## src/rtl/sd_audio_streamer.sv

```systemverilog
// sd_audio_streamer: pulls consecutive SD sectors from sd_controller and pushes
// their bytes into the audio sample FIFO. A sector is requested only once the
// FIFO has room for all of it. Playback is one-shot or looped.
module sd_audio_streamer #(
  parameter int unsigned START_SECTOR = 0,
  parameter int unsigned NUM_SECTORS  = 2048,
  parameter int unsigned SECTOR_BYTES = 512,
  parameter int unsigned FIFO_DEPTH   = 2048
) (
  input  logic        clk,
  input  logic        reset,
  input  logic        enable,
  input  logic        loop,
  input  logic        sd_ready,
  output logic        sd_rd,
  output logic [31:0] sd_address,
  input  logic        sd_byte_available,
  input  logic [7:0]  sd_dout,
  input  logic [10:0] fifo_count,
  input  logic        fifo_full,
  output logic        fifo_wr_en,
  output logic [7:0]  fifo_din,
  output logic        busy,
  output logic        done,
  output logic [15:0] sector_index,
  output logic        overflow_err
);

  localparam logic [2:0] S_IDLE      = 3'd0;
  localparam logic [2:0] S_WAIT_ROOM = 3'd1;
  localparam logic [2:0] S_ISSUE     = 3'd2;
  localparam logic [2:0] S_RECV      = 3'd3;
  localparam logic [2:0] S_NEXT      = 3'd4;
  localparam logic [2:0] S_DONE      = 3'd5;

  localparam logic [31:0] START_ADDR  = 32'(START_SECTOR * SECTOR_BYTES);
  localparam logic [31:0] SECTOR_STEP = 32'(SECTOR_BYTES);
  localparam logic [10:0] ROOM_LIMIT  = 11'(FIFO_DEPTH - SECTOR_BYTES);
  localparam logic [15:0] LAST_INDEX  = 16'(NUM_SECTORS);
  localparam int unsigned CNT_W       = $clog2(SECTOR_BYTES + 1);
  localparam logic [CNT_W-1:0] CNT_FULL = CNT_W'(SECTOR_BYTES);

  logic [2:0]       state;
  logic             byte_prev;
  logic [CNT_W-1:0] byte_cnt;
  logic             byte_edge;
  logic [15:0]      index_next;

  // Bytes beyond a full sector are dropped so the counter cannot wrap.
  assign byte_edge  = (state == S_RECV) && sd_byte_available && !byte_prev &&
                      (byte_cnt != CNT_FULL);
  assign index_next = sector_index + 16'd1;
  assign busy       = (state != S_IDLE) && (state != S_DONE);
  assign done       = (state == S_DONE);

  // Previous sd_byte_available level for rising-edge detection.
  always_ff @(posedge clk) begin
    if (reset) byte_prev <= 1'b0;
    else       byte_prev <= sd_byte_available;
  end

  // FIFO write path: one registered write per byte edge, sticky overflow flag.
  always_ff @(posedge clk) begin
    if (reset) begin
      fifo_wr_en   <= 1'b0;
      fifo_din     <= '0;
      overflow_err <= 1'b0;
    end else begin
      fifo_wr_en <= byte_edge;
      if (byte_edge) fifo_din <= sd_dout;
      if (fifo_wr_en && fifo_full) overflow_err <= 1'b1;
    end
  end

  // Sector sequencing: room check, read request, byte counting, advance/wrap.
  always_ff @(posedge clk) begin
    if (reset) begin
      state        <= S_IDLE;
      sd_rd        <= 1'b0;
      sd_address   <= START_ADDR;
      sector_index <= '0;
      byte_cnt     <= '0;
    end else begin
      sd_rd <= 1'b0;
      if (byte_edge) byte_cnt <= byte_cnt + CNT_W'(1);
      case (state)
        S_IDLE: begin
          if (enable) begin
            // Keep the address consistent with the cleared sector offset.
            sector_index <= '0;
            sd_address   <= START_ADDR;
            state        <= S_WAIT_ROOM;
          end
        end
        S_WAIT_ROOM: begin
          if (!enable)                      state <= S_IDLE;
          else if (fifo_count <= ROOM_LIMIT) state <= S_ISSUE;
        end
        S_ISSUE: begin
          if (sd_ready) begin
            sd_rd    <= 1'b1;
            byte_cnt <= '0;
            state    <= S_RECV;
          end
        end
        S_RECV: begin
          // Wait for the last byte's write strobe to retire before moving on.
          if ((byte_cnt == CNT_FULL) && !fifo_wr_en && sd_ready) state <= S_NEXT;
        end
        S_NEXT: begin
          if (index_next == LAST_INDEX) begin
            if (loop) begin
              sector_index <= '0;
              sd_address   <= START_ADDR;
              state        <= S_WAIT_ROOM;
            end else begin
              sector_index <= index_next;
              sd_address   <= sd_address + SECTOR_STEP;
              state        <= S_DONE;
            end
          end else begin
            sector_index <= index_next;
            sd_address   <= sd_address + SECTOR_STEP;
            state        <= enable ? S_WAIT_ROOM : S_IDLE;
          end
        end
        S_DONE: begin
          if (!enable) state <= S_IDLE;
        end
        default: state <= S_IDLE;
      endcase
    end
  end

endmodule

```

## config.mk

```make
export PLATFORM = ihp-sg13g2
export DESIGN_NAME = sd_audio_streamer
export DESIGN_NICKNAME = d
export VERILOG_FILES = /design/src/rtl/sd_audio_streamer.sv
export SDC_FILE = /design/constraint.sdc
export NUM_CORES = 1
export LEC_CHECK = 0
export ABC_AREA = 1
export BUFFER_PORTS_ARGS = -buffer_cell sg13g2_buf_4
export CAP_MARGIN = 5
export CORE_MARGIN = 25
export CORE_UTILIZATION = 58
export CTS_CLUSTER_DIAMETER = 30
export DETAILED_ROUTE_END_ITERATION = 8
export PLACE_DENSITY = 0.87
export SKIP_CTS_REPAIR_TIMING = 1
export SLEW_MARGIN = 20
export SYNTH_ARGS = -nofsm -noshare
export SYNTH_HDL_FRONTEND = slang
export SYNTH_SLANG_ARGS = --single-unit
```

## constraint.sdc

```tcl
create_clock -name clk -period 4.68 [get_ports clk]
set_input_delay 0.702 -clock clk [delete_from_list [all_inputs] [get_ports clk]]
set_output_delay 0.702 -clock clk [all_outputs]
set_load 0.02 [all_outputs]
```

## ihp-sg13g2_excerpts/config.mk

```make
# Excerpt of ihp-sg13g2/config.mk
# A value set with ?= is a default, which the design's own settings replace.
export DONT_USE_CELLS += \
sg13g2_lgcp_1 \
sg13g2_sighold \
sg13g2_slgcp_1 \
sg13g2_dfrbp_2
export IO_PLACER_V ?= Metal2
export IO_PLACER_H ?= Metal3
export CORE_MARGIN ?= 17.5
export PLACE_DENSITY ?= 0.65
export MIN_ROUTING_LAYER    ?= Metal2
export MAX_ROUTING_LAYER    ?= Metal5
```

## ihp-sg13g2_excerpts/tech.lef

```lef
# Excerpt of ihp-sg13g2/lef/sg13g2_tech.lef
LAYER Metal1
  TYPE ROUTING ;
  DIRECTION HORIZONTAL ;
  PITCH 0.42 ;
  WIDTH 0.16 ;
END Metal1
LAYER Metal2
  TYPE ROUTING ;
  DIRECTION VERTICAL ;
  PITCH 0.48 ;
  WIDTH 0.20 ;
END Metal2
LAYER Metal3
  TYPE ROUTING ;
  DIRECTION HORIZONTAL ;
  PITCH 0.42 ;
  WIDTH 0.20 ;
END Metal3
LAYER Metal4
  TYPE ROUTING ;
  DIRECTION VERTICAL ;
  PITCH 0.48 ;
  WIDTH 0.20 ;
END Metal4
LAYER Metal5
  TYPE ROUTING ;
  DIRECTION HORIZONTAL ;
  PITCH 0.42 ;
  WIDTH 0.20 ;
END Metal5
# Excerpt of ihp-sg13g2/lef/sg13g2_stdcell.lef
SITE CoreSite
  CLASS CORE ;
  SIZE 0.48 BY 3.78 ;
END CoreSite
```

## ihp-sg13g2_excerpts/setRC.tcl

```tcl
# Excerpt of ihp-sg13g2/setRC.tcl
# kohm/um and pF/um, for estimates until the routed wires are extracted.
set_layer_rc -layer Metal2 -resistance 2.53519E-03 -capacitance 1.69121E-04
set_layer_rc -layer Metal3 -resistance 1.54329E-03 -capacitance 1.82832E-04
set_layer_rc -layer Metal4 -resistance 6.31424E-04 -capacitance 1.66454E-04
set_layer_rc -layer Metal5 -resistance 6.84051E-04 -capacitance 8.57431E-05
set_wire_rc -signal -resistance 2.07259E-03 -capacitance 1.73072E-04
set_wire_rc -clock -resistance 2.48603E-03 -capacitance 1.44812E-04
```

## ihp-sg13g2_excerpts/cells.lib

```liberty
/* An excerpt, not the whole library; the values are those that the flow read. Cells: for some kinds
   of gate, the type with the most instances after synthesis of the first run. It also covers part
   of the worst setup path after layout of the first run. Some of that path's arcs have their delay
   table, with only the index points near the path's slews and loads. Other cells, attributes and
   tables are omitted. */
/* ihp-sg13g2/lib/sg13g2_stdcell_typ_1p20V_25C.lib */
library (sg13g2_stdcell_typ_1p20V_25C) {
  delay_model : table_lookup;
  capacitive_load_unit (1,pf);
  leakage_power_unit : "1pW";
  time_unit : "1ns";
  voltage_unit : "1V";
  input_threshold_pct_fall : 50;
  input_threshold_pct_rise : 50;
  nom_temperature : 25;
  nom_voltage : 1.2;
  output_threshold_pct_fall : 50;
  output_threshold_pct_rise : 50;
  slew_lower_threshold_pct_fall : 20;
  slew_lower_threshold_pct_rise : 20;
  slew_upper_threshold_pct_fall : 80;
  slew_upper_threshold_pct_rise : 80;
  operating_conditions (sg13g2_stdcell_typ_1p20V_25C) {
    process : 1;
    temperature : 25;
    voltage : 1.2;
  }
  lu_table_template (TIMING_DELAY_7x7ds1) {
    variable_1 : input_net_transition;
    variable_2 : total_output_net_capacitance;
  }
  cell (sg13g2_a21oi_1) {
    area : 9.072;
    pin (Y) {
      direction : "output";
      function : "!((A1*A2)+B1)";
      timing () {
        related_pin : "A1";
        timing_sense : negative_unate;
        timing_type : combinational;
        cell_rise (TIMING_DELAY_7x7ds1) {
          index_1 ("0.0186, 0.0966");
          index_2 ("0.001, 0.0234");
          values ( \
            "0.0469102, 0.178703", \
            "0.0726478, 0.211162" \
          );
        }
      }
    }
    pin (A1) {
      direction : "input";
      capacitance : 0.00301392;
    }
    pin (A2) {
      direction : "input";
      capacitance : 0.00304949;
    }
    pin (B1) {
      direction : "input";
      capacitance : 0.00287829;
    }
  }
  cell (sg13g2_buf_4) {
    area : 14.5152;
    pin (X) {
      direction : "output";
      function : "A";
      timing () {
        related_pin : "A";
        timing_sense : positive_unate;
        timing_type : combinational;
        cell_rise (TIMING_DELAY_7x7ds1) {
          index_1 ("0.0186, 0.0966");
          index_2 ("0.001, 0.0936");
          values ( \
            "0.0708627, 0.146472", \
            "0.112562, 0.189354" \
          );
        }
      }
    }
    pin (A) {
      direction : "input";
      capacitance : 0.00370215;
    }
  }
  cell (sg13g2_dfrbpq_1) {
    area : 48.9888;
    cell_leakage_power : 510.516;
    pin (Q) {
      direction : "output";
      function : "IQ";
    }
    pin (CLK) {
      direction : "input";
      capacitance : 0.00276968;
    }
    pin (D) {
      direction : "input";
      capacitance : 0.00141962;
    }
    pin (RESET_B) {
      direction : "input";
      capacitance : 0.00508666;
    }
    ff (IQ,IQN) {
      clear : "RESET_B'";
      clocked_on : "CLK";
      next_state : "D";
    }
  }
  cell (sg13g2_inv_1) {
    area : 5.4432;
    cell_leakage_power : 63.0032;
    pin (Y) {
      direction : "output";
      function : "!(A)";
    }
    pin (A) {
      direction : "input";
      capacitance : 0.00286745;
    }
  }
  cell (sg13g2_nand2_1) {
    area : 7.2576;
    cell_leakage_power : 81.2456;
    pin (Y) {
      direction : "output";
      function : "!(A*B)";
    }
    pin (A) {
      direction : "input";
      capacitance : 0.00288593;
    }
    pin (B) {
      direction : "input";
      capacitance : 0.00297812;
    }
  }
  cell (sg13g2_nand4_1) {
    area : 10.8864;
    pin (Y) {
      direction : "output";
      function : "!(A*B*C*D)";
      timing () {
        related_pin : "A";
        timing_sense : negative_unate;
        timing_type : combinational;
        cell_fall (TIMING_DELAY_7x7ds1) {
          index_1 ("0.0966, 0.174");
          index_2 ("0.001, 0.0234, 0.039");
          values ( \
            "0.0832838, 0.269501, 0.392465", \
            "0.101703, 0.302745, 0.426483" \
          );
        }
      }
    }
    pin (A) {
      direction : "input";
      capacitance : 0.00287103;
    }
    pin (B) {
      direction : "input";
      capacitance : 0.00301034;
    }
    pin (C) {
      direction : "input";
      capacitance : 0.00302907;
    }
    pin (D) {
      direction : "input";
      capacitance : 0.00299934;
    }
  }
  cell (sg13g2_nor2_1) {
    area : 7.2576;
    cell_leakage_power : 82.9235;
    pin (Y) {
      direction : "output";
      function : "!(A+B)";
    }
    pin (A) {
      direction : "input";
      capacitance : 0.00304068;
    }
    pin (B) {
      direction : "input";
      capacitance : 0.00291906;
    }
  }
  cell (sg13g2_nor3_2) {
    area : 16.3296;
    pin (Y) {
      direction : "output";
      function : "!(A+B+C)";
      timing () {
        related_pin : "C";
        timing_sense : negative_unate;
        timing_type : combinational;
        cell_rise (TIMING_DELAY_7x7ds1) {
          index_1 ("0.174, 0.3294");
          index_2 ("0.001, 0.0468, 0.078");
          values ( \
            "0.0837911, 0.313448, 0.451341", \
            "0.103388, 0.372808, 0.514885" \
          );
        }
      }
    }
    pin (A) {
      direction : "input";
      capacitance : 0.00575969;
    }
    pin (B) {
      direction : "input";
      capacitance : 0.0057518;
    }
    pin (C) {
      direction : "input";
      capacitance : 0.00557185;
    }
  }
  cell (sg13g2_o21ai_1) {
    area : 9.072;
    cell_leakage_power : 126.64;
    pin (Y) {
      direction : "output";
      function : "!((A1+A2)*B1)";
      timing () {
        related_pin : "A2";
        timing_sense : negative_unate;
        timing_type : combinational;
        cell_fall (TIMING_DELAY_7x7ds1) {
          index_1 ("0.0186, 0.0966");
          index_2 ("0.001, 0.0234");
          values ( \
            "0.0393224, 0.133673", \
            "0.0625656, 0.168741" \
          );
        }
      }
    }
    pin (A1) {
      direction : "input";
      capacitance : 0.00337155;
    }
    pin (A2) {
      direction : "input";
      capacitance : 0.0033406;
    }
    pin (B1) {
      direction : "input";
      capacitance : 0.00320963;
    }
  }
}
```

== The excerpt's cells in the synthesized netlist of the first run ==
Cells by type
  dfrbpq_1: count 64, total area 3135.3 µm²
  nor2_1: count 63, total area 457.2 µm²
  inv_1: count 61, total area 332.0 µm²
  nand2_1: count 32, total area 232.2 µm²
  o21ai_1: count 24, total area 217.7 µm²
  a21oi_1: count 20, total area 181.4 µm²
  nor3_2: count 4, total area 65.3 µm²
  nand4_1: count 3, total area 32.7 µm²
  buf_4: count 1, total area 14.5 µm²
  types not in the excerpt (16): count 111, total area 1027.0 µm²
  total: count 383, total area 5695.4 µm²

== Slew, load and delay along the final worst setup path of the first run ==
Loads are pin plus wire capacitance. Wire resistance can move a delay away from a plain table lookup.
Start of the path
  kind: input port to flip-flop
  input arrival: 0.7020 ns
Arc by arc
  buf_4: pins A to X, transitions rise to rise, input wire delay 0.0002 ns, input slew 0.0003 ns, fanout 4, load capacitance 0.0173 pF, cell delay 0.0743 ns, arrival at the output 0.7765 ns
  o21ai_1: pins A2 to Y, transitions rise to fall, input wire delay 0.0001 ns, input slew 0.0330 ns, fanout 4, load capacitance 0.0223 pF, cell delay 0.1351 ns, arrival at the output 0.9117 ns
  nor2_2: pins B to Y, transitions fall to rise, input wire delay 0.0005 ns, input slew 0.1507 ns, fanout 3, load capacitance 0.0145 pF, cell delay 0.1156 ns, arrival at the output 1.0278 ns
  nand3_1: pins A to Y, transitions rise to fall, input wire delay 0.0001 ns, input slew 0.0956 ns, fanout 4, load capacitance 0.0188 pF, cell delay 0.1862 ns, arrival at the output 1.2141 ns
  nor3_2: pins C to Y, transitions fall to rise, input wire delay 0.0002 ns, input slew 0.1785 ns, fanout 4, load capacitance 0.0146 pF, cell delay 0.1529 ns, arrival at the output 1.3672 ns
  nand4_1: pins A to Y, transitions rise to fall, input wire delay 0.0002 ns, input slew 0.1411 ns, fanout 3, load capacitance 0.0143 pF, cell delay 0.2091 ns, arrival at the output 1.5766 ns
  nor3_2: pins C to Y, transitions fall to rise, input wire delay 0.0001 ns, input slew 0.1954 ns, fanout 4, load capacitance 0.0247 pF, cell delay 0.2080 ns, arrival at the output 1.7847 ns
  nand2_2: pins A to Y, transitions rise to fall, input wire delay 0.0002 ns, input slew 0.2010 ns, fanout 2, load capacitance 0.0173 pF, cell delay 0.1172 ns, arrival at the output 1.9021 ns
  nor2b_2: pins A to Y, transitions fall to rise, input wire delay 0.0004 ns, input slew 0.0895 ns, fanout 3, load capacitance 0.0138 pF, cell delay 0.0912 ns, arrival at the output 1.9936 ns
  nand3_1: pins A to Y, transitions rise to fall, input wire delay 0.0001 ns, input slew 0.0820 ns, fanout 1, load capacitance 0.0044 pF, cell delay 0.0865 ns, arrival at the output 2.0802 ns
  a21oi_1: pins A1 to Y, transitions fall to rise, input wire delay 0.0000 ns, input slew 0.0689 ns, fanout 1, load capacitance 0.0018 pF, cell delay 0.0684 ns, arrival at the output 2.1486 ns
End of the path
  arrival time: 2.1487 ns
  required time: 4.8852 ns
  setup slack: 2.7366 ns

==> results.md, run 1 <==
* Vias per cell at 5.50
* H-Tree Level Count at 4
* Post-placement cell area at 0.00726 mm2
* Net Sw Power at 0.277 mW
* Clock transition at the register clock pins on the worst setup and hold paths after CTS at 0.03 ns
* Endpoints failing setup at 0
* Crit Reg-Reg Endpoint: sd_address[11]$_SDFFE_PP0P_
* Post-synthesis compound-gate area fraction at 8.47%
* FF/Latch Area at 0.00314 mm2
* Share of post-route cells with drive strength above 1 at 19.1%
* Data arrival time at the worst-slack endpoint at 2.15 ns
* CP Cell Sequence: buf_4 -> o21ai_1 -> nor2_2 -> nand3_1 -> nor3_2 -> nand4_1 -> nor3_2 -> nand2_2 -> nor2b_2 -> nand3_1 -> a21oi_1
* Switching fraction of total power at 20.2%
* Sequential area share after synthesis at 55.0%
* Number of register bits inferred by synthesis at 64
* Minimum clock period at 1.94 ns
* Critical path class: primary input to flip-flop
* Pins over their fanout limit at 1
* Instance count on the critical path at 11
* CTS tree: done
* Clock power frac at 29.6%
* Number of global-route vias before repair at 2926
* Clock root buffer master: buf_4
* Peak VDD IR at 2.05 mV
* Total of buffers placed on input and output ports at 77
* Top-Level Pins at 87
* Top fanout value on the critical path at 4
* Area growth from synthesis to final layout at 34.4%
* Fraction of the mapped netlist area in simple logic gates at 28.0%
* Routed wire length per instance at 23.2 um
* Internal Power at 1.09 mW
* Post-route setup TNS at 0 ns
* Detailed placer's ending HPWL at 9.56 mm
* Die area at 0.0222 mm2
* Portion of total power attributed to combinational logic at 12.9%
* Worst rel slew slack at 88.8%
* End of the critical path: sd_address[31]$_SDFFE_PP0P_
* Sinks on the clock net at 64
* Category of the worst setup path capture point: flip-flop
* Violated checks: fanout limit
* Cell area after layout at 0.00765 mm2
* RSZ-0062 raised after global routing: false
* Xor-xnor portion of the synthesized cell area at 0%
* Max-cap violations at 0
* Critical Path Source Type: primary input
* Number of antenna violations at the first check in global routing at 0
* Aggregate global-route resource usage at 8.03%
* First DRT Iteration DRCs at 254
* Yosys synthesis warning count at 1
* Launch point of the worst reg-to-reg path: sector_index[0]$_SDFFE_PP0P_
* Class of the tightest hold or removal check: flip-flop to flip-flop
* Count of inserted tapcells at 0
* Clock latency reported for the late side of the worst-skew pair at 0.33 ns
* Chip height at 149 um
* Cell class contributing the biggest share of worst-path delay: simple AND/OR/NAND/NOR gates
* Post-route antenna net violation count at 0
* Proportion of power drawn by flip-flops and latches at 57.4%
* Initial core utilization at 61.2%
* Core box area at 0.00930 mm2
* Buffers & Inverters on Critical Path at 1
* Mean instance size in the synthesized netlist at 14.9 um2
* Portion of the clock cycle consumed by the worst path in the final layout at 41.5%
* Total power per unit cell area at 179 mW/mm2
* Inserted Clock Buffers at 17
* Cells on Worst Hold Path at 2
* Commonest non-fill, non-tap cells in the layout: buf_4 (78), dfrbpq_1 (64), tiehi (64)
* Slowest cell delay on critical path at 0.21 ns
* Number of placement rows at 25
* Clock Skew at 0.00425 ns
* Multiplexer share of the synthesized area at 0%
* Required time worst endpoint at 4.89 ns
* Setup slack on the worst flop-to-flop path at 2.79 ns
* Total of fill cells in the finished design at 371
* Number of remaining DRC errors at 0
* Placed Instances at 523
* N_diodes at 0
* X dimension of the die at 149 um
* End-of-flow core utilization at 82.3%
* Drt total wl at 12.5 mm
* Area of the mapped netlist at 0.00570 mm2
* Slew @ Worst Pin at 0.280 ns
* Power Total at 1.37 mW
* Crit. Startpoint: enable
* Commonest non-fill, non-tap cell in the layout: buf_4
* Largest net degree at the start of global routing at 17
* Number of vias in the routed layout at 2970
* NumNets Final at 568
* CP max stage cell: nand4_1
* Max Buffers Root-to-Sink at 2
* Post-layout instance count excluding filler cells at 540
* Main combinational cell family by area after synthesis: simple AND/OR/NAND/NOR gates
* GP Congestion at 0.553
* Slew Viols, Final at 0
* Pre-Repair DR Iteration Count at 4
* Total congestion overflow at 0
* Global-route wire length before repair at 19.3 mm
* Hold Fails Final Rpt at 0
* Highest achievable clock rate at 515 MHz
* Cells after Synth at 383
* Netlist cell types at 25
* Number of cells on the worst reg-to-reg path at 14
* Standby leakage power at 156 nW
* Area of combinational cells with multiple inputs at 0.00208 mm2
* Result of the run: finished with violations
[worst min-delay path, stage by stage (launching register included)]
cell      delay (ns)
dfrbpq_1        0.18
inv_1           0.04
a21oi_1         0.05
[layout make-up]
cell class,instances,area share [%]
clock buffers,17,5.12
inverters,62,4.43
multi-input cells,238,27.1
flip-flops and latches,64,41.0
tie cells,73,6.92
repair buffers,86,15.5
[flip-flops by register name, summed over array words and instances, names as in the netlist]
name	cells
fifo_wr_en	1
sd_address	23
sector_index	16
overflow_err	1
fifo_din	8
byte_cnt	10
byte_prev	1
sd_rd	1
state	3
[power groups by stage]
stage | clock network (mW) | registers [mW] | logic, mW
global route | 0.436 | 0.787 | 0.197
detailed placement | 0 | 0.792 | 0.173
finish | 0.405 | 0.785 | 0.177
floorplan | 0 | 0.795 | 0.108
CTS | 0.411 | 0.785 | 0.174
global placement | 0 | 0.792 | 0.168
[metrics by stage]
stage	worst slack, ns	hold WS, ns
floorplan	2.78	0.279
global placement	2.52	0.273
detailed placement	2.44	0.288
CTS	2.77	0.295
global route	2.56	0.313
finish	2.74	0.293
[metal layers]
metal | global-route usage (%) | up-vias | wire length, um
Metal4 | 0.167 | 3 | 380
Metal5 | 0 | - | 40
Metal3 | 11.6 | 81 | 5090
Metal2 | 21.5 | 1365 | 7040
Metal1 | - | 1521 | -
[synthesized netlist by cell type]
cell type  number  area (um2)
and3_1          2        25.4
nand4_1         3        32.7
nand2_1        32         232
dfrbpq_1       64        3140
and2_1          5        45.4
nor2b_1        10        90.7
nor2_1         63         457
a21o_1          2        25.4
nor3_2          4        65.3
nand2_2         1        10.9
inv_1          61         332
inv_2           1        7.26
tielo           1        7.26
buf_1          16         116
nand3_1        13         118
nand2b_1        2        18.1
o21ai_1        24         218
a221oi_1        4        58.1
tiehi           1        7.26
nor3_1         45         408
a21oi_1        20         181
nor4_1          5        54.4
nor2b_2         1        12.7
nor2_2          2        21.8
buf_4           1        14.5
[worst min-delay path by stage]
stage	start	endpoint	slack, ns
finish	fifo_din[7]$_SDFFE_PP0P_	fifo_din[7]$_SDFFE_PP0P_	0.29
global route	fifo_din[7]$_SDFFE_PP0P_	fifo_din[7]$_SDFFE_PP0P_	0.31
CTS	fifo_din[7]$_SDFFE_PP0P_	fifo_din[7]$_SDFFE_PP0P_	0.29
detailed placement	overflow_err$_SDFFE_PP0P_	overflow_err$_SDFFE_PP0P_	0.29
global placement	overflow_err$_SDFFE_PP0P_	overflow_err$_SDFFE_PP0P_	0.27
floorplan	byte_cnt[1]$_SDFF_PP0_	byte_cnt[1]$_SDFF_PP0_	0.28
[kinds of logic (layout without fill, tap and decap cells)]
kind of cell           after synthesis  in the layout
AOI/OAI and AO/OA                   50             50
buffers and inverters               79            165
other                                2             73
and+or+nand+nor                    188            188
DFF                                 64             64
Power figures use the tool's default switching activity.
==> run 2, diff against run 1 <==
--- a/config.mk
+++ b/config.mk
@@ -9,10 +9,10 @@
 export BUFFER_PORTS_ARGS = -buffer_cell sg13g2_buf_4
 export CAP_MARGIN = 5
 export CORE_MARGIN = 25
-export CORE_UTILIZATION = 58
+export CORE_UTILIZATION = 54
 export CTS_CLUSTER_DIAMETER = 30
 export DETAILED_ROUTE_END_ITERATION = 8
-export PLACE_DENSITY = 0.87
+export PLACE_DENSITY = 0.81
 export SKIP_CTS_REPAIR_TIMING = 1
 export SLEW_MARGIN = 20
 export SYNTH_ARGS = -nofsm -noshare
==> constraint.sdc (replaced) <==
create_clock -name clk -period 1.9 [get_ports clk]
set_input_delay 0.285 -clock clk [delete_from_list [all_inputs] [get_ports clk]]
set_output_delay 0.285 -clock clk [all_outputs]
set_load 0.02 [all_outputs]
==> results.md, run 2 (synthesis gave the netlist of run 1 again) <==
* Result of the run: finished with violations
* Violated checks: fanout limit
* Total of buffers placed on input and output ports at 77
* Post-route antenna net violation count at 0
* Critical Path Source Type: flip-flop
* Commonest non-fill, non-tap cells in the layout: buf_4 (78), dfrbpq_1 (64), tiehi (64)
* Max-cap violations at 0
* Initial core utilization at 56.7%
* CP max stage cell: nand4_1
* Detailed placer's ending HPWL at 9.45 mm
* Commonest non-fill, non-tap cell in the layout: buf_4
* Top fanout value on the critical path at 5
* Clock transition at the register clock pins on the worst setup and hold paths after CTS at 0.03 ns
* Worst rel slew slack at 90.5%
* Class of the tightest hold or removal check: primary input to flip-flop
* Aggregate global-route resource usage at 6.91%
* Drt total wl at 11.7 mm
* Number of placement rows at 26
* First DRT Iteration DRCs at 154
* X dimension of the die at 153 um
* Max Buffers Root-to-Sink at 2
* Number of vias in the routed layout at 2808
* Data arrival time at the worst-slack endpoint at 2.02 ns
* Clock Skew at 0.00460 ns
* Number of remaining DRC errors at 0
* Slew Viols, Final at 0
* Peak VDD IR at 3.62 mV
* Area growth from synthesis to final layout at 36.5%
* CTS tree: done
* Number of global-route vias before repair at 2810
* Critical path class: flip-flop to flip-flop
* Flip-flop count of the largest register, all copies and words added at 23
* H-Tree Level Count at 4
* Total power per unit cell area at 436 mW/mm2
* Top reg by flops: sd_address
* Fin Hold WS at 0.105 ns
* Vias per cell at 5.06
* Category of the worst setup path capture point: flip-flop
* Share of post-route cells with drive strength above 1 at 18.9%
* Standby leakage power at 188 nW
* Biggest registers after layout: sd_address x23, sector_index x16, byte_cnt x10
* Endpoints failing setup at 0
* Portion of the clock cycle consumed by the worst path in the final layout at 95.7%
* Sinks on the clock net at 64
* Number of antenna violations at the first check in global routing at 0
* Minimum clock period at 1.82 ns
* Pins over their fanout limit at 1
* N_diodes at 0
* Chip height at 153 um
* Slew @ Worst Pin at 0.238 ns
* Setup slack on the worst flop-to-flop path at 0.08 ns
* Core box area at 0.0100 mm2
* Top-Level Pins at 87
* CP Cell Sequence: nor2_2 -> o21ai_1 -> nor2_2 -> nand3_1 -> nor3_2 -> nand4_1 -> nor3_2 -> nand2_2 -> nor2b_2 -> nand3_1 -> a21oi_1
* Hold Fails Final Rpt at 0
* RSZ-0062 raised after global routing: true
* GP Congestion at 0.541
* Largest net degree at the start of global routing at 17
* Required time worst endpoint at 2.10 ns
* NumNets Final at 583
* Inserted Clock Buffers at 17
* Clock root buffer master: buf_4
* Routed wire length per instance at 21.1 um
* Pre-Repair DR Iteration Count at 4
* Slowest cell delay on critical path at 0.22 ns
* Power Total at 3.39 mW
* Global-route wire length before repair at 18.1 mm
* Clock latency reported for the late side of the worst-skew pair at 0.33 ns
* Highest achievable clock rate at 550 MHz
* Total congestion overflow at 0
* Die area at 0.0233 mm2
* Count of inserted tapcells at 0
-- run 2: path summary, 6_finish.rpt --
path                                          startpoint                       endpoint  depth (start not counted)
worst max-delay path               state[1]$_SDFFE_PP0P_    sd_address[31]$_SDFFE_PP0P_                         11
worst min-delay path                               reset  sector_index[15]$_SDFFE_PP0P_                          2
worst max register to register     state[1]$_SDFFE_PP0P_    sd_address[31]$_SDFFE_PP0P_                         11
worst min register to register  fifo_din[2]$_SDFFE_PP0P_       fifo_din[2]$_SDFFE_PP0P_                          2
-- run 2: where the power goes --
part	switching, mW	internal [mW]
combinational	0.291	0.175
clock	0.358	0.633
sequential	0.0347	1.90
-- run 2: layout make-up --
cell class / count / area (um2)
Sequential cell: 64 / 3140
Clock buffer: 17 / 392
Multi-Input combinational cell: 238 / 2080
Tie cell: 73 / 530
Timing Repair Buffer: 101 / 1290
Fill cell: 476 / 2280
Inverter: 62 / 339
-- run 2: through the flow --
step / worst slack, ns / utilization, % / instance area, um2 / cells / setup TNS, ns
2_1_floorplan: 0.419 / - / 6210 / 454 / 0
3_3_place_gp: 0.223 / 72.5 / 7290 / 526 / 0
3_5_place_dp: 0.0981 / 72.5 / 7290 / 526 / 0
4_1_cts: 0.108 / 76.4 / 7680 / 543 / 0
5_1_grt: -0.0556 / 77.4 / 7770 / 555 / -0.108
6_report: 0.0821 / 77.4 / 7770 / 555 / 0
-- run 2: worst max-delay path, delay by kind of cell (launching register included) --
kind | cells | cell delay [ns]
and+or+nand+nor | 9 | 1.24
DFF | 1 | 0.21
AOI/OAI and AO/OA | 2 | 0.23
-- run 2: routing by layer --
metal | global-route usage [%] | vias up | share of wire, % | wire (um)
Metal5 | 0 | - | 0 | 0
Metal4 | 0.0386 | 0 | 1.5 | 178
Metal3 | 10.2 | 34 | 41 | 4800
Metal2 | 18.4 | 1219 | 57 | 6720
Metal1 | - | 1555 | - | -
==> run 3, diff against run 2 <==
==> constraint.sdc (replaced) <==
create_clock -name clk -period 1.9 [get_ports clk]
set_input_delay 0.095 -clock clk [delete_from_list [all_inputs] [get_ports clk]]
set_output_delay 0.095 -clock clk [all_outputs]
set_load 0.02 [all_outputs]
==> results.md, run 3 (synthesis gave the netlist of run 1 again) <==
* Global-route wire length before repair at 18.5 mm
* Max-cap violations at 0
* Number of placement rows at 26
* Required time worst endpoint at 2.11 ns
* Top-Level Pins at 87
* Total of fill cells in the finished design at 437
* H-Tree Level Count at 4
* Top fanout value on the critical path at 5
* Pins over their fanout limit at 1
* Slew @ Worst Pin at 0.274 ns
* Top reg by flops: sd_address
* Core box area at 0.0100 mm2
* Critical Path Source Type: flip-flop
* Share of post-route cells with drive strength above 1 at 19.0%
* NumNets Final at 585
* N_diodes at 0
* Metal2 usage at 19.2%
* Endpoints failing setup at 0
* Cell area after layout at 0.00790 mm2
* Post-route setup TNS at 0 ns
* Net Sw Power at 0.680 mW
* Portion of total power attributed to combinational logic at 13.7%
* Vias per cell at 5.17
* Minimum clock period at 1.73 ns
* First DRT Iteration DRCs at 139
* Max Buffers Root-to-Sink at 2
* Power Total at 3.39 mW
* Flip-flop count of the largest register, all copies and words added at 23
* Metal3 wirelength from detailed routing at 4.82 mm
* Clock root buffer master: buf_4
* Category of the worst setup path capture point: flip-flop
* CTS tree: done
* Standby leakage power at 189 nW
* Area growth from synthesis to final layout at 38.7%
* Post-placement cell area at 0.00729 mm2
* Result of the run: finished with violations
* Die area at 0.0233 mm2
* Post-route antenna net violation count at 0
* Total congestion overflow at 0
* Count of inserted tapcells at 0
* Peak VDD IR at 5.84 mV
* Post-route worst setup slack at 0.172 ns
* Commonest non-fill, non-tap cells in the layout: buf_4 (78), dfrbpq_1 (64), tiehi (64)
* Number of global-route vias before repair at 2808
* End-of-flow core utilization at 78.6%
* Slowest cell delay on critical path at 0.22 ns
* Clock transition at the register clock pins on the worst setup and hold paths after CTS at 0.03 ns
* Portion of the clock cycle consumed by the worst path in the final layout at 90.9%
* Fraction of Metal4 tracks used by global routing at 0%
* Chip height at 153 um
* Pre-Repair DR Iteration Count at 4
* Clock latency reported for the late side of the worst-skew pair at 0.33 ns
* Aggregate global-route resource usage at 7.07%
* Number of remaining DRC errors at 0
* DP Worst Slack at 0.156 ns
* Routed wire length per instance at 21.2 um
* Number of vias in the routed layout at 2879
* Sinks on the clock net at 64
* CP Cell Sequence: nor2_2 -> o21ai_1 -> nor2_2 -> nand3_1 -> nor3_2 -> nand4_1 -> nor3_2 -> nand2_2 -> nor2b_2 -> nand3_1 -> a21oi_1
* Largest net degree at the start of global routing at 17
* Clock power frac at 29.2%
* Internal Power at 2.71 mW
* Highest achievable clock rate at 579 MHz
* Switching fraction of total power at 20.0%
* Clock Skew at 0.00381 ns
* Class of the tightest hold or removal check: primary input to flip-flop
* RSZ-0062 raised after global routing: false
* Metal4 routed WL at 267 um
* Data arrival time at the worst-slack endpoint at 1.94 ns
* Metal3 GRT Util at 10.2%
* Metal2 Routed Length at 6.74 mm
* Proportion of power drawn by flip-flops and latches at 57.0%
* Worst rel slew slack at 89.1%
* Critical path class: flip-flop to flip-flop
* Commonest non-fill, non-tap cell in the layout: buf_4
* Total power per unit cell area at 429 mW/mm2
* Violated checks: fanout limit
* Initial core utilization at 56.7%
* GP Congestion at 0.542
* Most congested layer reported by global routing: Metal2
* X dimension of the die at 153 um
* Detailed placer's ending HPWL at 9.50 mm
* Drt total wl at 11.8 mm
* CP max stage cell: dfrbpq_1
* Total of buffers placed on input and output ports at 77
* Slew Viols, Final at 0
* Biggest registers after layout: sd_address x23, sector_index x16, byte_cnt x10
* Inserted Clock Buffers at 17
* Hold Fails Final Rpt at 0
* Number of antenna violations at the first check in global routing at 0
run 3: cell types whose count changed in the layout (fill, tap and decap cells not counted), sizes merged:
cell	change
buf	-10
dlygate4sd3	+12
run 3: worst paths after layout:
kind / startpoint / end / slack [ns] / cells after the start
worst max-delay path: state[1]$_SDFFE_PP0P_ / sd_address[31]$_SDFFE_PP0P_ / 0.17 / 11
worst min-delay path: enable / state[0]$_SDFFE_PP0P_ / 0.05 / 3
worst max register to register: state[1]$_SDFFE_PP0P_ / sd_address[31]$_SDFFE_PP0P_ / 0.17 / 11
worst min register to register: fifo_din[1]$_SDFFE_PP0P_ / fifo_din[1]$_SDFFE_PP0P_ / 0.29 / 2
run 3: layer usage:
metal	up-vias	part of all wire [%]
Metal2	1268	57
Metal1	1559	-
Metal3	52	41
Metal4	0	2.3
Metal5	-	0
run 3: power by group through the flow:
stage / Sequential [mW] / Combinational [mW] / Clock (mW)
2_1_floorplan: 1.96 / 0.267 / 0
3_3_place_gp: 1.95 / 0.427 / 0
3_5_place_dp: 1.95 / 0.439 / 0
4_1_cts: 1.93 / 0.442 / 1.01
5_1_grt: 1.94 / 0.517 / 1.07
6_report: 1.93 / 0.466 / 0.990
run 3: through the flow:
step,instances,hold slack (ns)
after floorplan,454,0.154
after global placement,526,0.256
after detailed placement,526,0.255
after CTS,543,-0.0914
after global routing,557,0.0506
final,557,0.0507
run 3: critical path, delay by kind of cell (launching register included):
family / cells / cell delay [ns]
simple gates: 9 / 1.17
compound gates: 2 / 0.22
flops: 1 / 0.22
run 3: cell type report:
cell class	instances	area [um2]	area share, %
Inverter	62	339	4.30
Clock buffer	17	392	4.96
Tie cell	73	530	6.71
Multi-Input combinational cell	238	2080	26.4
Timing Repair Buffer	103	1420	18.0
Sequential cell	64	3140	39.7
